$ cat src/rtl/mem_pkg.sv
// ============================================================================
// Module   : mem_pkg
// Purpose  : Shared definitions for the bit-memory load path: bank count,
//            bank-select width and the loader state encoding.
// Ports    : (package - none)
// Revision : 1.0 - initial release
// ============================================================================
`default_nettype none

package mem_pkg;

  // Both the x and w memories are split into this many banks.
  localparam int NUM_BANKS = 4;

  // Width of a bank select; must cover NUM_BANKS.
  localparam int SEL_W = 2;

  // Loader states. Each memory write is an ACC (wait for a stream bit)
  // followed by a single WR cycle that pulses the write enable.
  typedef enum logic [2:0] {
    ST_IDLE  = 3'd0,
    ST_X_ACC = 3'd1,
    ST_X_WR  = 3'd2,
    ST_W_ACC = 3'd3,
    ST_W_WR  = 3'd4,
    ST_DONE  = 3'd5
  } state_t;

endpackage : mem_pkg

`default_nettype wire

$ cat src/rtl/mem_loader_bank_addr_ctr.sv
// ============================================================================
// Module   : bank_addr_ctr
// Purpose  : Bank/address walker for one banked bit memory. Steps through
//            addresses 0..DEPTH-1 of bank 0, then bank 1, and so on. After
//            the last address of the last bank it wraps back to bank 0,
//            address 0.
// Ports    : clk, rst_n      - clock, asynchronous active-low reset
//            clr             - synchronous clear of addr/sel to 0
//            inc             - advance one bit position
//            addr [AW-1:0]   - current bit address within the bank
//            sel  [SEL_W-1:0]- current bank select
//            last            - current position is the final bit of the
//                              final bank
// Revision : 1.0 - initial release
// ============================================================================
`default_nettype none

module bank_addr_ctr
  import mem_pkg::*;
#(
  parameter int AW    = 10,
  parameter int DEPTH = 1024
) (
  input  logic             clk,
  input  logic             rst_n,
  input  logic             clr,
  input  logic             inc,
  output logic [AW-1:0]    addr,
  output logic [SEL_W-1:0] sel,
  output logic             last
);

  localparam logic [AW-1:0]    c_last_addr = AW'(DEPTH - 1);
  localparam logic [SEL_W-1:0] c_last_sel  = SEL_W'(NUM_BANKS - 1);

  logic w_addr_wrap;

  assign w_addr_wrap = (addr == c_last_addr);
  assign last        = w_addr_wrap && (sel == c_last_sel);

  always_ff @(posedge clk or negedge rst_n) begin
    if (!rst_n) begin
      addr <= '0;
      sel  <= '0;
    end else if (clr) begin
      addr <= '0;
      sel  <= '0;
    end else if (inc) begin
      if (w_addr_wrap) begin
        addr <= '0;
        sel  <= sel + 1'b1;
      end else begin
        addr <= addr + 1'b1;
      end
    end
  end

endmodule : bank_addr_ctr

`default_nettype wire

$ cat src/rtl/mem_loader.sv
// ============================================================================
// Module   : mem_loader
// Purpose  : Bit-serial load controller for the banked activation (x) and
//            weight (w) bit memories. Accepts one bit per valid/ready
//            handshake and writes x banks 0..3 followed by w banks 0..3.
//            Every write is a setup (ACC) cycle followed by a one-cycle
//            write strobe (WR), so address and data are already stable
//            whenever the level-sensitive memories see we high.
// Ports    : clk, rst_n        - clock, asynchronous active-low reset
//            start             - begin a load (only honoured in IDLE)
//            in_valid, in_data - stream bit handshake (input side)
//            in_ready          - loader accepts a bit this cycle
//            data_in           - write data to the memory system
//            we_x, we_w        - write strobes (never both high)
//            address_x/_w      - bit address within the selected bank
//            sel_x/_w          - bank selects
//            busy              - high from leaving IDLE through DONE
//            done              - one-cycle pulse at load completion
// Revision : 1.0 - initial release
// ============================================================================
`default_nettype none

module mem_loader
  import mem_pkg::*;
#(
  parameter int X_AW   = 10,
  parameter int W_AW   = 20,
  parameter int X_BITS = 1024,
  parameter int W_BITS = 1024
) (
  input  logic             clk,
  input  logic             rst_n,
  input  logic             start,
  input  logic             in_valid,
  input  logic             in_data,
  output logic             in_ready,
  output logic             data_in,
  output logic             we_x,
  output logic             we_w,
  output logic [X_AW-1:0]  address_x,
  output logic [W_AW-1:0]  address_w,
  output logic [SEL_W-1:0] sel_x,
  output logic [SEL_W-1:0] sel_w,
  output logic             busy,
  output logic             done
);

  state_t r_state;
  state_t w_next_state;

  logic w_accept;
  logic w_ctr_clr;
  logic w_x_inc;
  logic w_w_inc;
  logic w_x_last;
  logic w_w_last;

  // in_ready is a registered copy of "state is an ACC state", so this
  // handshake only ever fires in X_ACC / W_ACC.
  assign w_accept = in_valid && in_ready;

  // Counters restart on a fresh load and are returned to zero on the way
  // back to IDLE, so the memory-side outputs read 0 between loads.
  assign w_ctr_clr = ((r_state == ST_IDLE) && start) || (r_state == ST_DONE);

  // Addresses advance on the edge that ends the WR cycle, i.e. the same
  // edge at which we_* falls.
  assign w_x_inc = (r_state == ST_X_WR);
  assign w_w_inc = (r_state == ST_W_WR);

  // --------------------------------------------------------------------------
  // Address walkers
  // --------------------------------------------------------------------------
  bank_addr_ctr #(
    .AW    (X_AW),
    .DEPTH (X_BITS)
  ) u_x_ctr (
    .clk   (clk),
    .rst_n (rst_n),
    .clr   (w_ctr_clr),
    .inc   (w_x_inc),
    .addr  (address_x),
    .sel   (sel_x),
    .last  (w_x_last)
  );

  bank_addr_ctr #(
    .AW    (W_AW),
    .DEPTH (W_BITS)
  ) u_w_ctr (
    .clk   (clk),
    .rst_n (rst_n),
    .clr   (w_ctr_clr),
    .inc   (w_w_inc),
    .addr  (address_w),
    .sel   (sel_w),
    .last  (w_w_last)
  );

  // --------------------------------------------------------------------------
  // FSM: state register
  // --------------------------------------------------------------------------
  always_ff @(posedge clk or negedge rst_n) begin
    if (!rst_n) begin
      r_state <= ST_IDLE;
    end else begin
      r_state <= w_next_state;
    end
  end

  // --------------------------------------------------------------------------
  // FSM: next-state logic
  // --------------------------------------------------------------------------
  always_comb begin
    w_next_state = r_state;
    case (r_state)
      ST_IDLE: begin
        if (start) begin
          w_next_state = ST_X_ACC;
        end
      end
      ST_X_ACC: begin
        if (w_accept) begin
          w_next_state = ST_X_WR;
        end
      end
      ST_X_WR: begin
        // last is evaluated on the position being written now, before
        // the counter advances at this edge.
        w_next_state = w_x_last ? ST_W_ACC : ST_X_ACC;
      end
      ST_W_ACC: begin
        if (w_accept) begin
          w_next_state = ST_W_WR;
        end
      end
      ST_W_WR: begin
        w_next_state = w_w_last ? ST_DONE : ST_W_ACC;
      end
      ST_DONE: begin
        w_next_state = ST_IDLE;
      end
      default: begin
        w_next_state = ST_IDLE;
      end
    endcase
  end

  // --------------------------------------------------------------------------
  // Registered outputs. Decoding the next state into flops keeps every
  // strobe aligned with the state it belongs to while leaving no
  // combinational path from the inputs to any output.
  // --------------------------------------------------------------------------
  always_ff @(posedge clk or negedge rst_n) begin
    if (!rst_n) begin
      in_ready <= 1'b0;
      we_x     <= 1'b0;
      we_w     <= 1'b0;
      busy     <= 1'b0;
      done     <= 1'b0;
      data_in  <= 1'b0;
    end else begin
      in_ready <= (w_next_state == ST_X_ACC) || (w_next_state == ST_W_ACC);
      we_x     <= (w_next_state == ST_X_WR);
      we_w     <= (w_next_state == ST_W_WR);
      busy     <= (w_next_state != ST_IDLE);
      done     <= (w_next_state == ST_DONE);
      if (r_state == ST_DONE) begin
        data_in <= 1'b0;
      end else if (w_accept) begin
        data_in <= in_data;
      end
    end
  end

endmodule : mem_loader

`default_nettype wire

$ cat config.mk
export PLATFORM = ihp-sg13g2
export DESIGN_NAME = mem_loader
export DESIGN_NICKNAME = d
export VERILOG_FILES = /design/src/rtl/mem_pkg.sv /design/src/rtl/mem_loader_bank_addr_ctr.sv /design/src/rtl/mem_loader.sv
export SDC_FILE = /design/constraint.sdc
export NUM_CORES = 1
export LEC_CHECK = 0
export BUFFER_PORTS_ARGS = -buffer_cell sg13g2_buf_2
export CELL_PAD_IN_SITES_DETAIL_PLACEMENT = 0
export CELL_PAD_IN_SITES_GLOBAL_PLACEMENT = 1
export CORE_MARGIN = 22
export CORE_UTILIZATION = 28
export DETAILED_ROUTE_END_ITERATION = 8
export PLACE_DENSITY_LB_ADDON = 0.1
export SETUP_SLACK_MARGIN = 0.4
export SYNTH_ARGS = -nofsm -noshare
export SYNTH_HDL_FRONTEND = slang
export SYNTH_SLANG_ARGS = --single-unit
$ cat constraint.sdc
create_clock -name clk -period 1.4 [get_ports clk]
set_clock_uncertainty 0.2 [all_clocks]
set_input_delay 0.07 -clock clk [delete_from_list [all_inputs] [get_ports clk]]
set_output_delay 0.07 -clock clk [all_outputs]
set_load 0.05 [all_outputs]
* Word level (Yosys, flattened, before mapping)
Index checks and enable logic that the tools add are counted.
W data, S select, Z words.
** Storage, ports and cells
- Flip-flop bits (word level) :: 43
- Input bits :: 5
- Word-level logic and storage cells :: 64
- Output and inout bits :: 40
** Cells by class
- Equal/unequal tests :: 14
- Reduce and logical (&&, ||, !) cells :: 15
- Multiplexer cells :: 20
- Add/subtract/negate cells :: 4
** Operators with widths (count)
- $mux W20 :: 3
- $mux W10 :: 3
- $add A20 B1 Y20 const B :: 1
- $eq A20 B10 Y1 const B :: 1
- $pmux W3 S5 :: 1
- $mux W2 :: 7
- $eq A3 B2 Y1 const B :: 4
- $eq A3 B3 Y1 const B :: 4
- $mux W3 :: 4
- $add A10 B1 Y10 const B :: 1
- $eq A10 B10 Y1 const B :: 1
- $reduce_bool A2 Y1 :: 5
- $eq A3 B1 Y1 const B :: 2
- $add A2 B1 Y2 const B :: 2
- $eq A2 B2 Y1 const B :: 2
- $logic_and A1 B1 Y1 :: 4
- $reduce_and A2 Y1 :: 2
- $logic_not A3 Y1 :: 1
- $reduce_bool A3 Y1 :: 1
- $logic_or A1 B1 Y1 :: 2
- $mux W1 :: 2

* Logic depth before layout (Yosys ltp)
Gate-level depths: netlist (run 1).
- Depth after elaboration :: 6
- Mapped depth :: 8
- Gate-level depth less buffers :: 4

* By module
A second synthesis (run 1) with hierarchy kept.
** Second synthesis, totals
- Cell total of the unflattened synthesis :: 237
- Area total of the unflattened synthesis :: 4073.3 um^2
** Modules (own cells, without submodules)
- bank_addr_ctr at u_w_ctr :: cells each 129, sequential area each 1077.8 um^2, instances 1, area an instance 2170.0 um^2
- bank_addr_ctr at u_x_ctr :: cells each 65, sequential area each 587.9 um^2, instances 1, area an instance 1124.9 um^2
- mem_loader :: cells each 43, sequential area each 440.9 um^2, instances 1, area an instance 778.3 um^2

* Worst setup path after synthesis (run 1)
No wires, ideal clock.
- Kind :: register -> register
- Start point :: register u_w_ctr.addr[14]
- End point :: register u_w_ctr.sel[1]
- Cell stages (with the launch flop) :: 5
- Library setup time :: 0.122 ns
- Setup slack :: -0.091 ns
- Clock period less this slack :: 1.491 ns
- Arrival time :: 1.169 ns
- Buffers on the path :: 0
- Required time :: 1.078 ns
- Cell sequence :: dfrbpq_1 > or4_1 > or4_1 > nor4_2 > mux2_1
** On the way
- Longest elaborated chain between the ends :: 3
** Ends and longest elaborated chain
- start: declaration :: line mem_loader_bank_addr_ctr.sv:28 : output logic [AW-1:0] addr,
- start signal: assignment :: line mem_loader_bank_addr_ctr.sv:53 : addr <= addr + 1'b1;
- $eq A20 B10 Y1 :: line mem_loader_bank_addr_ctr.sv:38 : assign w_addr_wrap = (addr == c_last_addr);
- $reduce_bool A2 Y1 (no source line)
- $reduce_and A2 Y1 (no source line)
- end signal: assignment :: line mem_loader_bank_addr_ctr.sv:51 : sel <= sel + 1'b1;
- end: declaration :: line mem_loader_bank_addr_ctr.sv:29 : output logic [SEL_W-1:0] sel,
Every way passes these cells.
A chain may end at the register's enable or synchronous reset.

* Final worst setup path (run 1)
- Start point :: register u_w_ctr.addr[10]
- End point :: register r_state[2]
** On the way
- Longest elaborated chain between the ends :: 4
** Ends and longest elaborated chain
- $eq A20 B10 Y1 :: line mem_loader_bank_addr_ctr.sv:38
- $logic_and A1 B1 Y1 :: line mem_loader_bank_addr_ctr.sv:39 : assign last = w_addr_wrap && (sel == c_last_sel);
- $mux W3 :: line mem_loader.sv:138 : w_next_state = w_w_last ? ST_DONE : ST_W_ACC;
- $pmux W3 S5 :: line mem_loader.sv:116 : case (r_state)
- net w_next_state[2] :: line mem_loader.sv:49 : state_t w_next_state;
- end signal: assignment :: line mem_loader.sv:107 : r_state <= w_next_state;
- end: declaration :: line mem_loader.sv:48 : state_t r_state;
The timed path passes the listed nets, and every way through them passes these cells.

==> results.yml, run 1 <==
global_routing:
  grt-busiest-layer: "Metal2"
  gr-usage-metal2_pct: 11.7
  use_metal3_pct: 8.63
  grt_use_metal4_pct: 0
  grt_pass1_vias: 2403
  grt_max_degree: 9
  grt_first_pass_wirelength_um: 15800
  track_usage_pct: 5.01
  grt_overflow_total: 0
  antenna_found_initial: 0
routing:
  avgViaCountPerCell: 5.82
  drt_iter0_drc: 101
  avgRoutedWirePerCell_um: 26.4
  ant_nets: 0
  first_pass_iters: 4
  vias: 2230
  drt-total-wl_um: 10100
  remaining_drc_errors: 0
power:
  switching_power_mw: 0.987
  power.total_mw: 3.65
  seq_power_share_pct: 52.5
  combPwrFrac_pct: 31.9
  power.internal_mw: 2.66
  pwr-share-clk_pct: 15.5
  ir_drop_uv: 7230
  power.leakage_nw: 584
  power.share.switching_pct: 27.1
  p_per_area_nw_per_um2: 590
setup_path:
  max_stage_delay_ps: 230
  critical_path_required_ps: 1330
  end_kind: "flop"
  cp-start-kind: "flop"
  path_common_cell: "or4_1"
  crit_chain: "or4_1 > or4_1 > nor4_2 > buf_2 > a21o_1"
  cp_max_fo: 3
  crit_type: "reg2reg"
  reg2reg_to: "r_state[2]"
  arrival_ps: 1270
  reg2reg_depth: 5
  reg2reg_from: "u_w_ctr.addr[10]"
  reg2reg_slack_ps: 50
  critPathSlowestCell: "or4_1"
timing:
  fanout_violations: 0
  relSlewSlack_pct: 91.1
  holdWs_ps: 93.8
  hold_viol_final: 0
  fmax_mhz: 743
  rsz0062_at_grt: "yes"
  tns_ps: 0
  finalCritPeriodShare_pct: 96.1
  setup_viol: 0
  tightest_slew_ps: 224
  slew_viol_final: 0
  period_minus_slack_ps: 1350
outcome:
  outcome: "complete, no violations"
synthesis:
  yosysSeqAreaShare_pct: 50.2
  synth_top_area_share_pct: 50.2
  synthCells: 249
  synth.avg_cell_area_sq_um: 16.9
  synthDistinctLibCells: 31
  syn_nets: 254
  synth_most_common_cell: "dfrbpq_1"
  ys_ff_latch: 43
  ys_warn_count: 1
  synthFlopType: "dfrbpq_1"
  synth_top_cell_by_area: "dfrbpq_1"
  synth_commonest_cells: "43 x dfrbpq_1, 30 x a21oi_1, 20 x o21ai_1"
  synthTopCellsByArea: "dfrbpq_1 50%, a21oi_1 6.5%, o21ai_1 4.3%, nand4_1 3.4%, xor2_1 3.1%"
  syn-cell-area_sq_um: 4200
floorplanning:
  dieArea_sq_um: 27700
  core_sq_um: 14800
  num_tap_cells: 0
  die_height_um: 166
  rows: 32
  initial_core_util_pct: 28.4
  die_w_um: 166
  io_pins: 45
finish:
  num-fill-cells: 926
  fin_util_pct: 41.8
  diodes: 0
  multi_input_area_sq_um: 2020
  area_growth_pct: 47.3
  final-instance-count-excl-fill: 383
  fin_nets: 383
  regArea_sq_um: 2160
  layout-drive-gt1-share_pct: 46.7
hold_path:
  hold_end: "data_in"
  hold_start: "data_in"
  hold_path.class: "reg2reg"
  min_path_cells: 2
cts:
  clk_latency_ps: 240
  cts_tree: "built"
  clk_pin_slew_ps: 50
  cts_root_buffer: "buf_4"
  clk_path_buf_depth: 2
  cts_buffers: 9
  cts-htree-levels: 3
  cts_sinks: 43
placement:
  place_congestion: 0.497
  port-buffer-count: 44
  dp_hpwl_um: 7170
  placedCellCount: 324
job:
  drv_cap: 0
final cells by class:
| cell class | count | share of cell area, % |
|---|---|---|
| Multi-Input combinational cell | 176 | 32.7 |
| Sequential cell | 43 | 34.9 |
| Clock inverter | 5 | 0.440 |
| Clock buffer | 11 | 2.35 |
| Inverter | 15 | 1.41 |
| Timing Repair Buffer | 133 | 28.2 |
per-layer routing:
metal	vias to the layer above	wire, um
Metal1	1193	-
Metal2	1013	5290
Metal3	24	4670
Metal4	0	133
Metal5	-	0
worst max-delay path: cells and delay by family, from the launching register on:
family	cells	cell delay, ps
buf+inv	1	130
compound gates	1	100
flops	1	190
simple gates	3	620
placed cells by master, fill, tap and decap left out, types with 9 or more instances in the layout:
cell type and instances:
a21oi_1 17, a21oi_2 13, buf_1 36, buf_2 53, buf_4 18, buf_8 31
dfrbpq_1 14, dfrbpq_2 29, inv_1 17, nand2_1 13, nand3_1 14, nand4_1 13
nor2_2 13, o21ai_1 20, xor2_1 9
power groups by stage:
stage | Sequential, mW | Combinational [mW] | Clock (mW)
2_1_floorplan | 2.10 | 0.450 | 0
3_3_place_gp | 1.94 | 0.810 | 0
3_5_place_dp | 1.94 | 0.800 | 0
4_1_cts | 1.92 | 0.889 | 0.588
5_1_grt | 1.92 | 1.24 | 0.641
6_report | 1.92 | 1.17 | 0.567
worst max-delay path by stage:
stage                      from               end  slack [ps]  cells past startpoint
6_report       u_w_ctr.addr[10]        r_state[2]          50                      5
5_1_grt        u_w_ctr.addr[10]        r_state[2]         -10                      5
4_1_cts        u_w_ctr.addr[10]        r_state[2]          60                      5
3_5_place_dp    u_w_ctr.addr[3]  u_w_ctr.addr[15]          40                      7
3_3_place_gp    u_w_ctr.addr[3]  u_w_ctr.addr[17]          50                      7
2_1_floorplan   u_w_ctr.addr[0]    u_w_ctr.sel[1]          -5                      6
through the flow:
stage / worst slack [ps] / cell area, sq um
after global routing: -10.5 / 6190
after detailed placement: 44.7 / 4940
final: 54.1 / 6190
after floorplan: -5.47 / 4410
after CTS: 60.2 / 5580
after global placement: 49.6 / 4940
timing repair:
action                                  4_1_cts  5_1_grt
hold endpoints to repair                     14        0
resized for setup                            46       74
hold buffers                                  4        0
endpoints found under the setup margin       51       64
setup buffers                                17       22
pin swaps                                    12       29
state kept, by name, summed over array words and instances, names as in the netlist, 2 cells and up:
register and cells:
u_w_ctr.addr 20, u_x_ctr.addr 10, r_state 3, u_w_ctr.sel 2, u_x_ctr.sel 2
logic make-up after synthesis:
| family | count (synthesis) | share of synthesized area (%) |
|---|---|---|
| compound gates | 55 | 12.3 |
| xor+xnor | 12 | 4.15 |
| buf+inv | 30 | 5.79 |
| flops | 43 | 50.2 |
| mux | 5 | 2.16 |
| simple gates | 104 | 25.4 |
(Power assumes the default switching activity.)
==> inputs of run 2 (changes only) <==
--- a/config.mk
+++ b/config.mk
@@ -12,6 +12,7 @@
 export CORE_UTILIZATION = 28
 export DETAILED_ROUTE_END_ITERATION = 8
 export PLACE_DENSITY_LB_ADDON = 0.1
+export REMOVE_ABC_BUFFERS = 1
 export SETUP_SLACK_MARGIN = 0.4
 export SYNTH_ARGS = -nofsm -noshare
 export SYNTH_HDL_FRONTEND = slang
==> constraint.sdc (replaced) <==
create_clock -name clk -period 1.7 [get_ports clk]
set_clock_uncertainty 0.2 [all_clocks]
set_input_delay 0.085 -clock clk [delete_from_list [all_inputs] [get_ports clk]]
set_output_delay 0.085 -clock clk [all_outputs]
set_load 0.05 [all_outputs]
==> results.yml, run 2 (synthesis gave the netlist of run 1 again) <==
cts:
  cts_tree: "built"
  cts_sinks: 43
  clk_path_buf_depth: 2
  clk_latency_ps: 230
  cts_root_buffer: "buf_4"
  cts-htree-levels: 3
  clk_pin_slew_ps: 50
  cts_buffers: 9
timing:
  setup_viol: 0
  post-route-worst-setup-slack_ps: 371
  relSlewSlack_pct: 90.9
  tns_ps: 0
  slew_viol_final: 0
  rsz0062_at_grt: "yes"
  fanout_violations: 0
  hold_viol_final: 0
  tightest_slew_ps: 229
  finalCritPeriodShare_pct: 78.1
  fmax_mhz: 753
  period_minus_slack_ps: 1330
power:
  ir_drop_uv: 9250
  power.leakage_nw: 613
  p_per_area_nw_per_um2: 502
floorplanning:
  die_w_um: 166
  num_tap_cells: 0
  rows: 32
  core_sq_um: 14800
  io_pins: 45
  initial_core_util_pct: 28.4
  die_height_um: 166
  dieArea_sq_um: 27700
finish:
  area_growth_pct: 25.7
  design_area_sq_um: 5280
  final_common_cell: "buf_2"
  fin_nets: 356
  final-instance-count-excl-fill: 354
  layout-drive-gt1-share_pct: 30.8
  final_cell_mix: "57 x buf_2, 36 x buf_1, 27 x dfrbpq_1, 26 x a21oi_1, 20 x o21ai_1"
  top_regs: "u_w_ctr.addr: 20 flops, u_x_ctr.addr: 10 flops, r_state: 3 flops"
  num-fill-cells: 998
  top_register: "u_w_ctr.addr"
  diodes: 0
  largest_reg_flops: 20
routing:
  vias: 2101
  avgRoutedWirePerCell_um: 25.6
  ant_nets: 0
  drt_iter0_drc: 47
  first_pass_iters: 4
  drt-total-wl_um: 9060
  avgViaCountPerCell: 5.94
  remaining_drc_errors: 0
setup_path:
  reg2reg_from: "u_w_ctr.addr[12]"
  crit_path_start: "u_w_ctr.addr[12]"
  path_buf_inv: 1
  cp_max_fo: 3
  critical_path_required_ps: 1620
  max_stage_delay_ps: 230
  critPathSlowestCell: "or4_1"
  end_kind: "flop"
  path_common_cell: "or4_1"
  cp-start-kind: "flop"
  cp_top_family: "simple AND/OR/NAND/NOR gates"
  crit_chain: "or4_1 > or4_1 > nor4_2 > buf_2 > a21o_1"
  crit_type: "reg2reg"
  reg2reg_slack_ps: 370
  arrival_ps: 1250
outcome:
  outcome: "complete, no violations"
global_routing:
  grt_overflow_total: 0
  grt_pass1_vias: 2209
  antenna_found_initial: 0
  grt_first_pass_wirelength_um: 14200
  track_usage_pct: 4.53
  grt_max_degree: 9
placement:
  placedCellCount: 307
  dp_hpwl_um: 6690
  place_congestion: 0.503
  place_ws_ps: 188
  port-buffer-count: 44
  placed_cell_area_sq_um: 4680
hold_path:
  hold_path.class: "reg2reg"
  hold_start: "data_in"
job:
  drv_cap: 0
run 2: cell types whose count changed in the layout (fill, tap and decap cells not counted), sizes merged:
cell  change
buf      -29
run 2: path summary, 6_finish.rpt:
check                                    to  depth (start not counted)
max in group asynchronous              we_x                          4
max reg2reg                      r_state[2]                          5
max                              r_state[2]                          5
min                                 data_in                          2
min reg2reg                         data_in                          2
min in group asynchronous  u_w_ctr.addr[10]                          2
run 2: stage by stage:
stage,power (mW),utilization [%],hold slack (ps)
after floorplan,1.94,-,-18.0
after global placement,2.20,31.6,72.6
after detailed placement,2.20,31.6,72.4
after CTS,2.67,34.6,101
after global routing,2.79,35.6,113
final,2.65,35.6,95.2
run 2: layer usage:
metal / vias up / global-route usage [%] / routed length [um] / part of all wire [%]
Metal4: 0 / 0 / 54 / 0.60
Metal1: 1137 / - / - / -
Metal5: - / 0 / 0 / 0
Metal3: 16 / 7.63 / 4230 / 47
Metal2: 948 / 10.9 / 4780 / 53
run 2: repair_timing:
| action | 4_1_cts | 5_1_grt |
|---|---|---|
| hold endpoints to repair | 8 | 0 |
| pin swaps | 9 | 15 |
| setup endpoints to repair | 36 | 31 |
| setup buffers | 20 | 9 |
| gates resized for setup | 25 | 22 |
| hold buffers | 4 | 0 |
run 2: area by class of cell:
cell class | instances | area [sq um] | area share (%)
Clock buffer | 9 | 131 | 2.48
Timing Repair Buffer | 106 | 1010 | 19.1
Clock inverter | 5 | 27.2 | 0.516
Inverter | 15 | 83.5 | 1.58
Sequential cell | 43 | 2140 | 40.5
Multi-Input combinational cell | 176 | 1890 | 35.8
run 2: where the power goes:
part	switching, mW	internal [mW]
Sequential	0.0535	1.52
Combinational	0.412	0.217
Clock	0.241	0.204
Total	0.706	1.94
run 2: worst register-to-register path, stage by stage (launching register included):
cell	delay (ps)
dfrbpq_2	190
or4_1	220
or4_1	230
nor4_2	140
buf_2	130
a21o_1	100
==> inputs of run 3 (changes only) <==
--- a/config.mk
+++ b/config.mk
@@ -5,6 +5,7 @@
 export SDC_FILE = /design/constraint.sdc
 export NUM_CORES = 1
 export LEC_CHECK = 0
+export ABC_AREA = 1
 export BUFFER_PORTS_ARGS = -buffer_cell sg13g2_buf_2
 export CELL_PAD_IN_SITES_DETAIL_PLACEMENT = 0
 export CELL_PAD_IN_SITES_GLOBAL_PLACEMENT = 1
==> constraint.sdc (replaced) <==
create_clock -name clk -period 1.1 [get_ports clk]
set_clock_uncertainty 0.2 [all_clocks]
set_input_delay 0.055 -clock clk [delete_from_list [all_inputs] [get_ports clk]]
set_output_delay 0.055 -clock clk [all_outputs]
set_load 0.05 [all_outputs]
==> results.yml, run 3 <==
timing:
  finalCritPeriodShare_pct: 140
  rsz0062_at_grt: "yes"
  holdWs_ps: -116
  tns_ps: -8960
  slew_viol_final: 0
  setup_viol: 39
  period_minus_slack_ps: 1540
  post-route-worst-setup-slack_ps: -437
  fanout_violations: 0
  tightest_slew_ps: 192
  hold_viol_final: 12
  relSlewSlack_pct: 92.3
  fmax_mhz: 651
finish:
  final-instance-count-excl-fill: 451
  top_register: "u_w_ctr.addr"
  top_regs: "u_w_ctr.addr: 20 flops, u_x_ctr.addr: 10 flops, r_state: 3 flops"
  area_growth_pct: 100
  final_cell_mix: "81 x buf_1, 61 x buf_8, 38 x buf_2, 30 x dfrbpq_2, 29 x inv_1"
  diodes: 0
  largest_reg_flops: 20
  layout-drive-gt1-share_pct: 54.5
  num-fill-cells: 731
  final_common_cell: "buf_1"
  fin_util_pct: 57.1
  fin_nets: 453
global_routing:
  track_usage_pct: 4.92
  grt_first_pass_wirelength_um: 14100
  grt_overflow_total: 0
  grt_pass1_vias: 2272
  antenna_found_initial: 0
  grt_max_degree: 9
placement:
  place_ws_ps: -388
  placedCellCount: 382
  port-buffer-count: 44
  place_congestion: 0.489
  dp_hpwl_um: 6350
synthesis:
  synth_commonest_cells: "43 x dfrbpq_1, 41 x inv_1, 35 x nor2_1"
  synthTopCellsByArea: "dfrbpq_1 56%, nor2_1 6.8%, nor3_1 6.6%, inv_1 6.0%, nand2_1 5.3%"
  synth.avg_cell_area_sq_um: 15.5
  ys_ff_latch: 43
  synth_most_common_cell: "dfrbpq_1"
  synth-xor-area-share_pct: 0.389
  synth-compound-area-share_pct: 4.62
  syn-cell-area_sq_um: 3730
  synth_top_cell_by_area: "dfrbpq_1"
  yosys.area_share.simple_pct: 31.0
  muxShareOfSynthArea_pct: 0
  synth_top_area_share_pct: 56.5
  synth_comb_area_leader: "simple AND/OR/NAND/NOR gates"
  synthDistinctLibCells: 24
  synthFlopType: "dfrbpq_1"
  yosysSeqAreaShare_pct: 56.5
  synthCells: 240
  ys_warn_count: 1
floorplanning:
  num_tap_cells: 0
  core_sq_um: 13100
  io_pins: 45
  rows: 30
  dieArea_sq_um: 25400
  die_w_um: 159
  initial_core_util_pct: 28.5
  die_height_um: 159
setup_path:
  cp_top_family: "simple AND/OR/NAND/NOR gates"
  cp_max_fo: 4
  crit_cells: 10
  path_common_cell: "nand3_1"
  end_kind: "flop"
  path_buf_inv: 2
  max_stage_delay_ps: 200
  crit_type: "reg2reg"
  arrival_ps: 1440
  cp-start-kind: "flop"
  critPathSlowestCell: "dfrbpq_2"
  crit_chain: "nand2_2 > nor2_2 > nand3_1 > nor3_2 > nand3_1 > buf_4 > nor4_2 > buf_1 > nor2_1 > nor3_1"
  critical_path_required_ps: 1010
  reg2reg_depth: 10
routing:
  first_pass_iters: 4
  remaining_drc_errors: 0
  drt_iter0_drc: 74
  avgRoutedWirePerCell_um: 20.7
  ant_nets: 0
  routed-wl-metal3_um: 3830
  vias: 2184
  avgViaCountPerCell: 4.84
  wl_metal4_um: 73
  drt-total-wl_um: 9360
  wl_metal2_um: 5460
cts:
  clk_pin_slew_ps: 50
  clk_latency_ps: 230
  cts_sinks: 43
  cts_tree: "built"
  clk_path_buf_depth: 2
  cts-htree-levels: 3
  cts_buffers: 9
  cts_root_buffer: "buf_4"
  hold_buffers: 1
hold_path:
  hold_path.class: "in2async"
power:
  p_per_area_nw_per_um2: 652
  ir_drop_uv: 7880
  power.leakage_nw: 432
job:
  drv_cap: 0
outcome:
  violations: "negative hold slack, negative setup slack"
  outcome: "complete, but fails checks"
run 3: path summary, 6_finish.rpt:
path | from | endpoint | slack, ps
hold reg to reg | u_w_ctr.sel[1] | u_w_ctr.sel[1] | 110
max in group asynchronous | rst_n | u_x_ctr.addr[0] | 570
setup reg to reg | u_w_ctr.addr[0] | u_w_ctr.addr[17] | -440
hold / removal | rst_n | u_w_ctr.addr[4] | -120
setup / recovery | u_w_ctr.addr[0] | u_w_ctr.addr[17] | -440
min in group clk | in_valid | data_in | -50
run 3: area by class of cell:
type	count	area, sq um	area share (%)
clock inverters	5	27.2	0.365
flip-flops and latches	43	2160	29.0
clock buffers	9	131	1.75
multi-input cells	150	1650	22.1
inverters	44	305	4.08
repair buffers	200	3190	42.7
run 3: worst register-to-register path: cells and delay by family, from the launching register on:
| kind | cells | stage delay [ps] |
|---|---|---|
| simple gates | 8 | 790 |
| buf+inv | 2 | 220 |
| flops | 1 | 200 |
run 3: logic make-up after synthesis:
group                     Yosys count
and+or+nand+nor                   130
buffers and inverters              47
AOI/OAI and AO/OA                  19
DFF                                43
xor gates and xnor gates            1
run 3: power breakdown:
| part | total, mW | internal [mW] | switching, mW |
|---|---|---|---|
| Sequential | 2.47 | 2.38 | 0.0917 |
| Clock | 0.689 | 0.315 | 0.374 |
| Combinational | 1.70 | 0.928 | 0.776 |
| Total | 4.87 | 3.62 | 1.24 |
run 3: per-stage QoR:
step	cell area (sq um)	total power, mW
5_1_grt	7460	5.09
2_1_floorplan	3700	2.94
3_5_place_dp	4930	3.40
4_1_cts	6640	4.63
6_report	7460	4.87
3_3_place_gp	4930	3.40
run 3: what timing repair did:
item / 4_1_cts / 5_1_grt
gates cloned: 0 / 0
endpoints found under the setup margin: 83 / 83
setup buffers: 33 / 21
hold endpoints to repair: 13 / 12
pin swaps: 19 / 30
resized for setup: 211 / 86
run 3: routing by layer:
metal,up-vias,global-route usage (%),part of all wire [%]
Metal5,-,0,0
Metal4,0,0,0.78
Metal3,10,7.73,41
Metal2,946,12.5,58
Metal1,1228,-,-
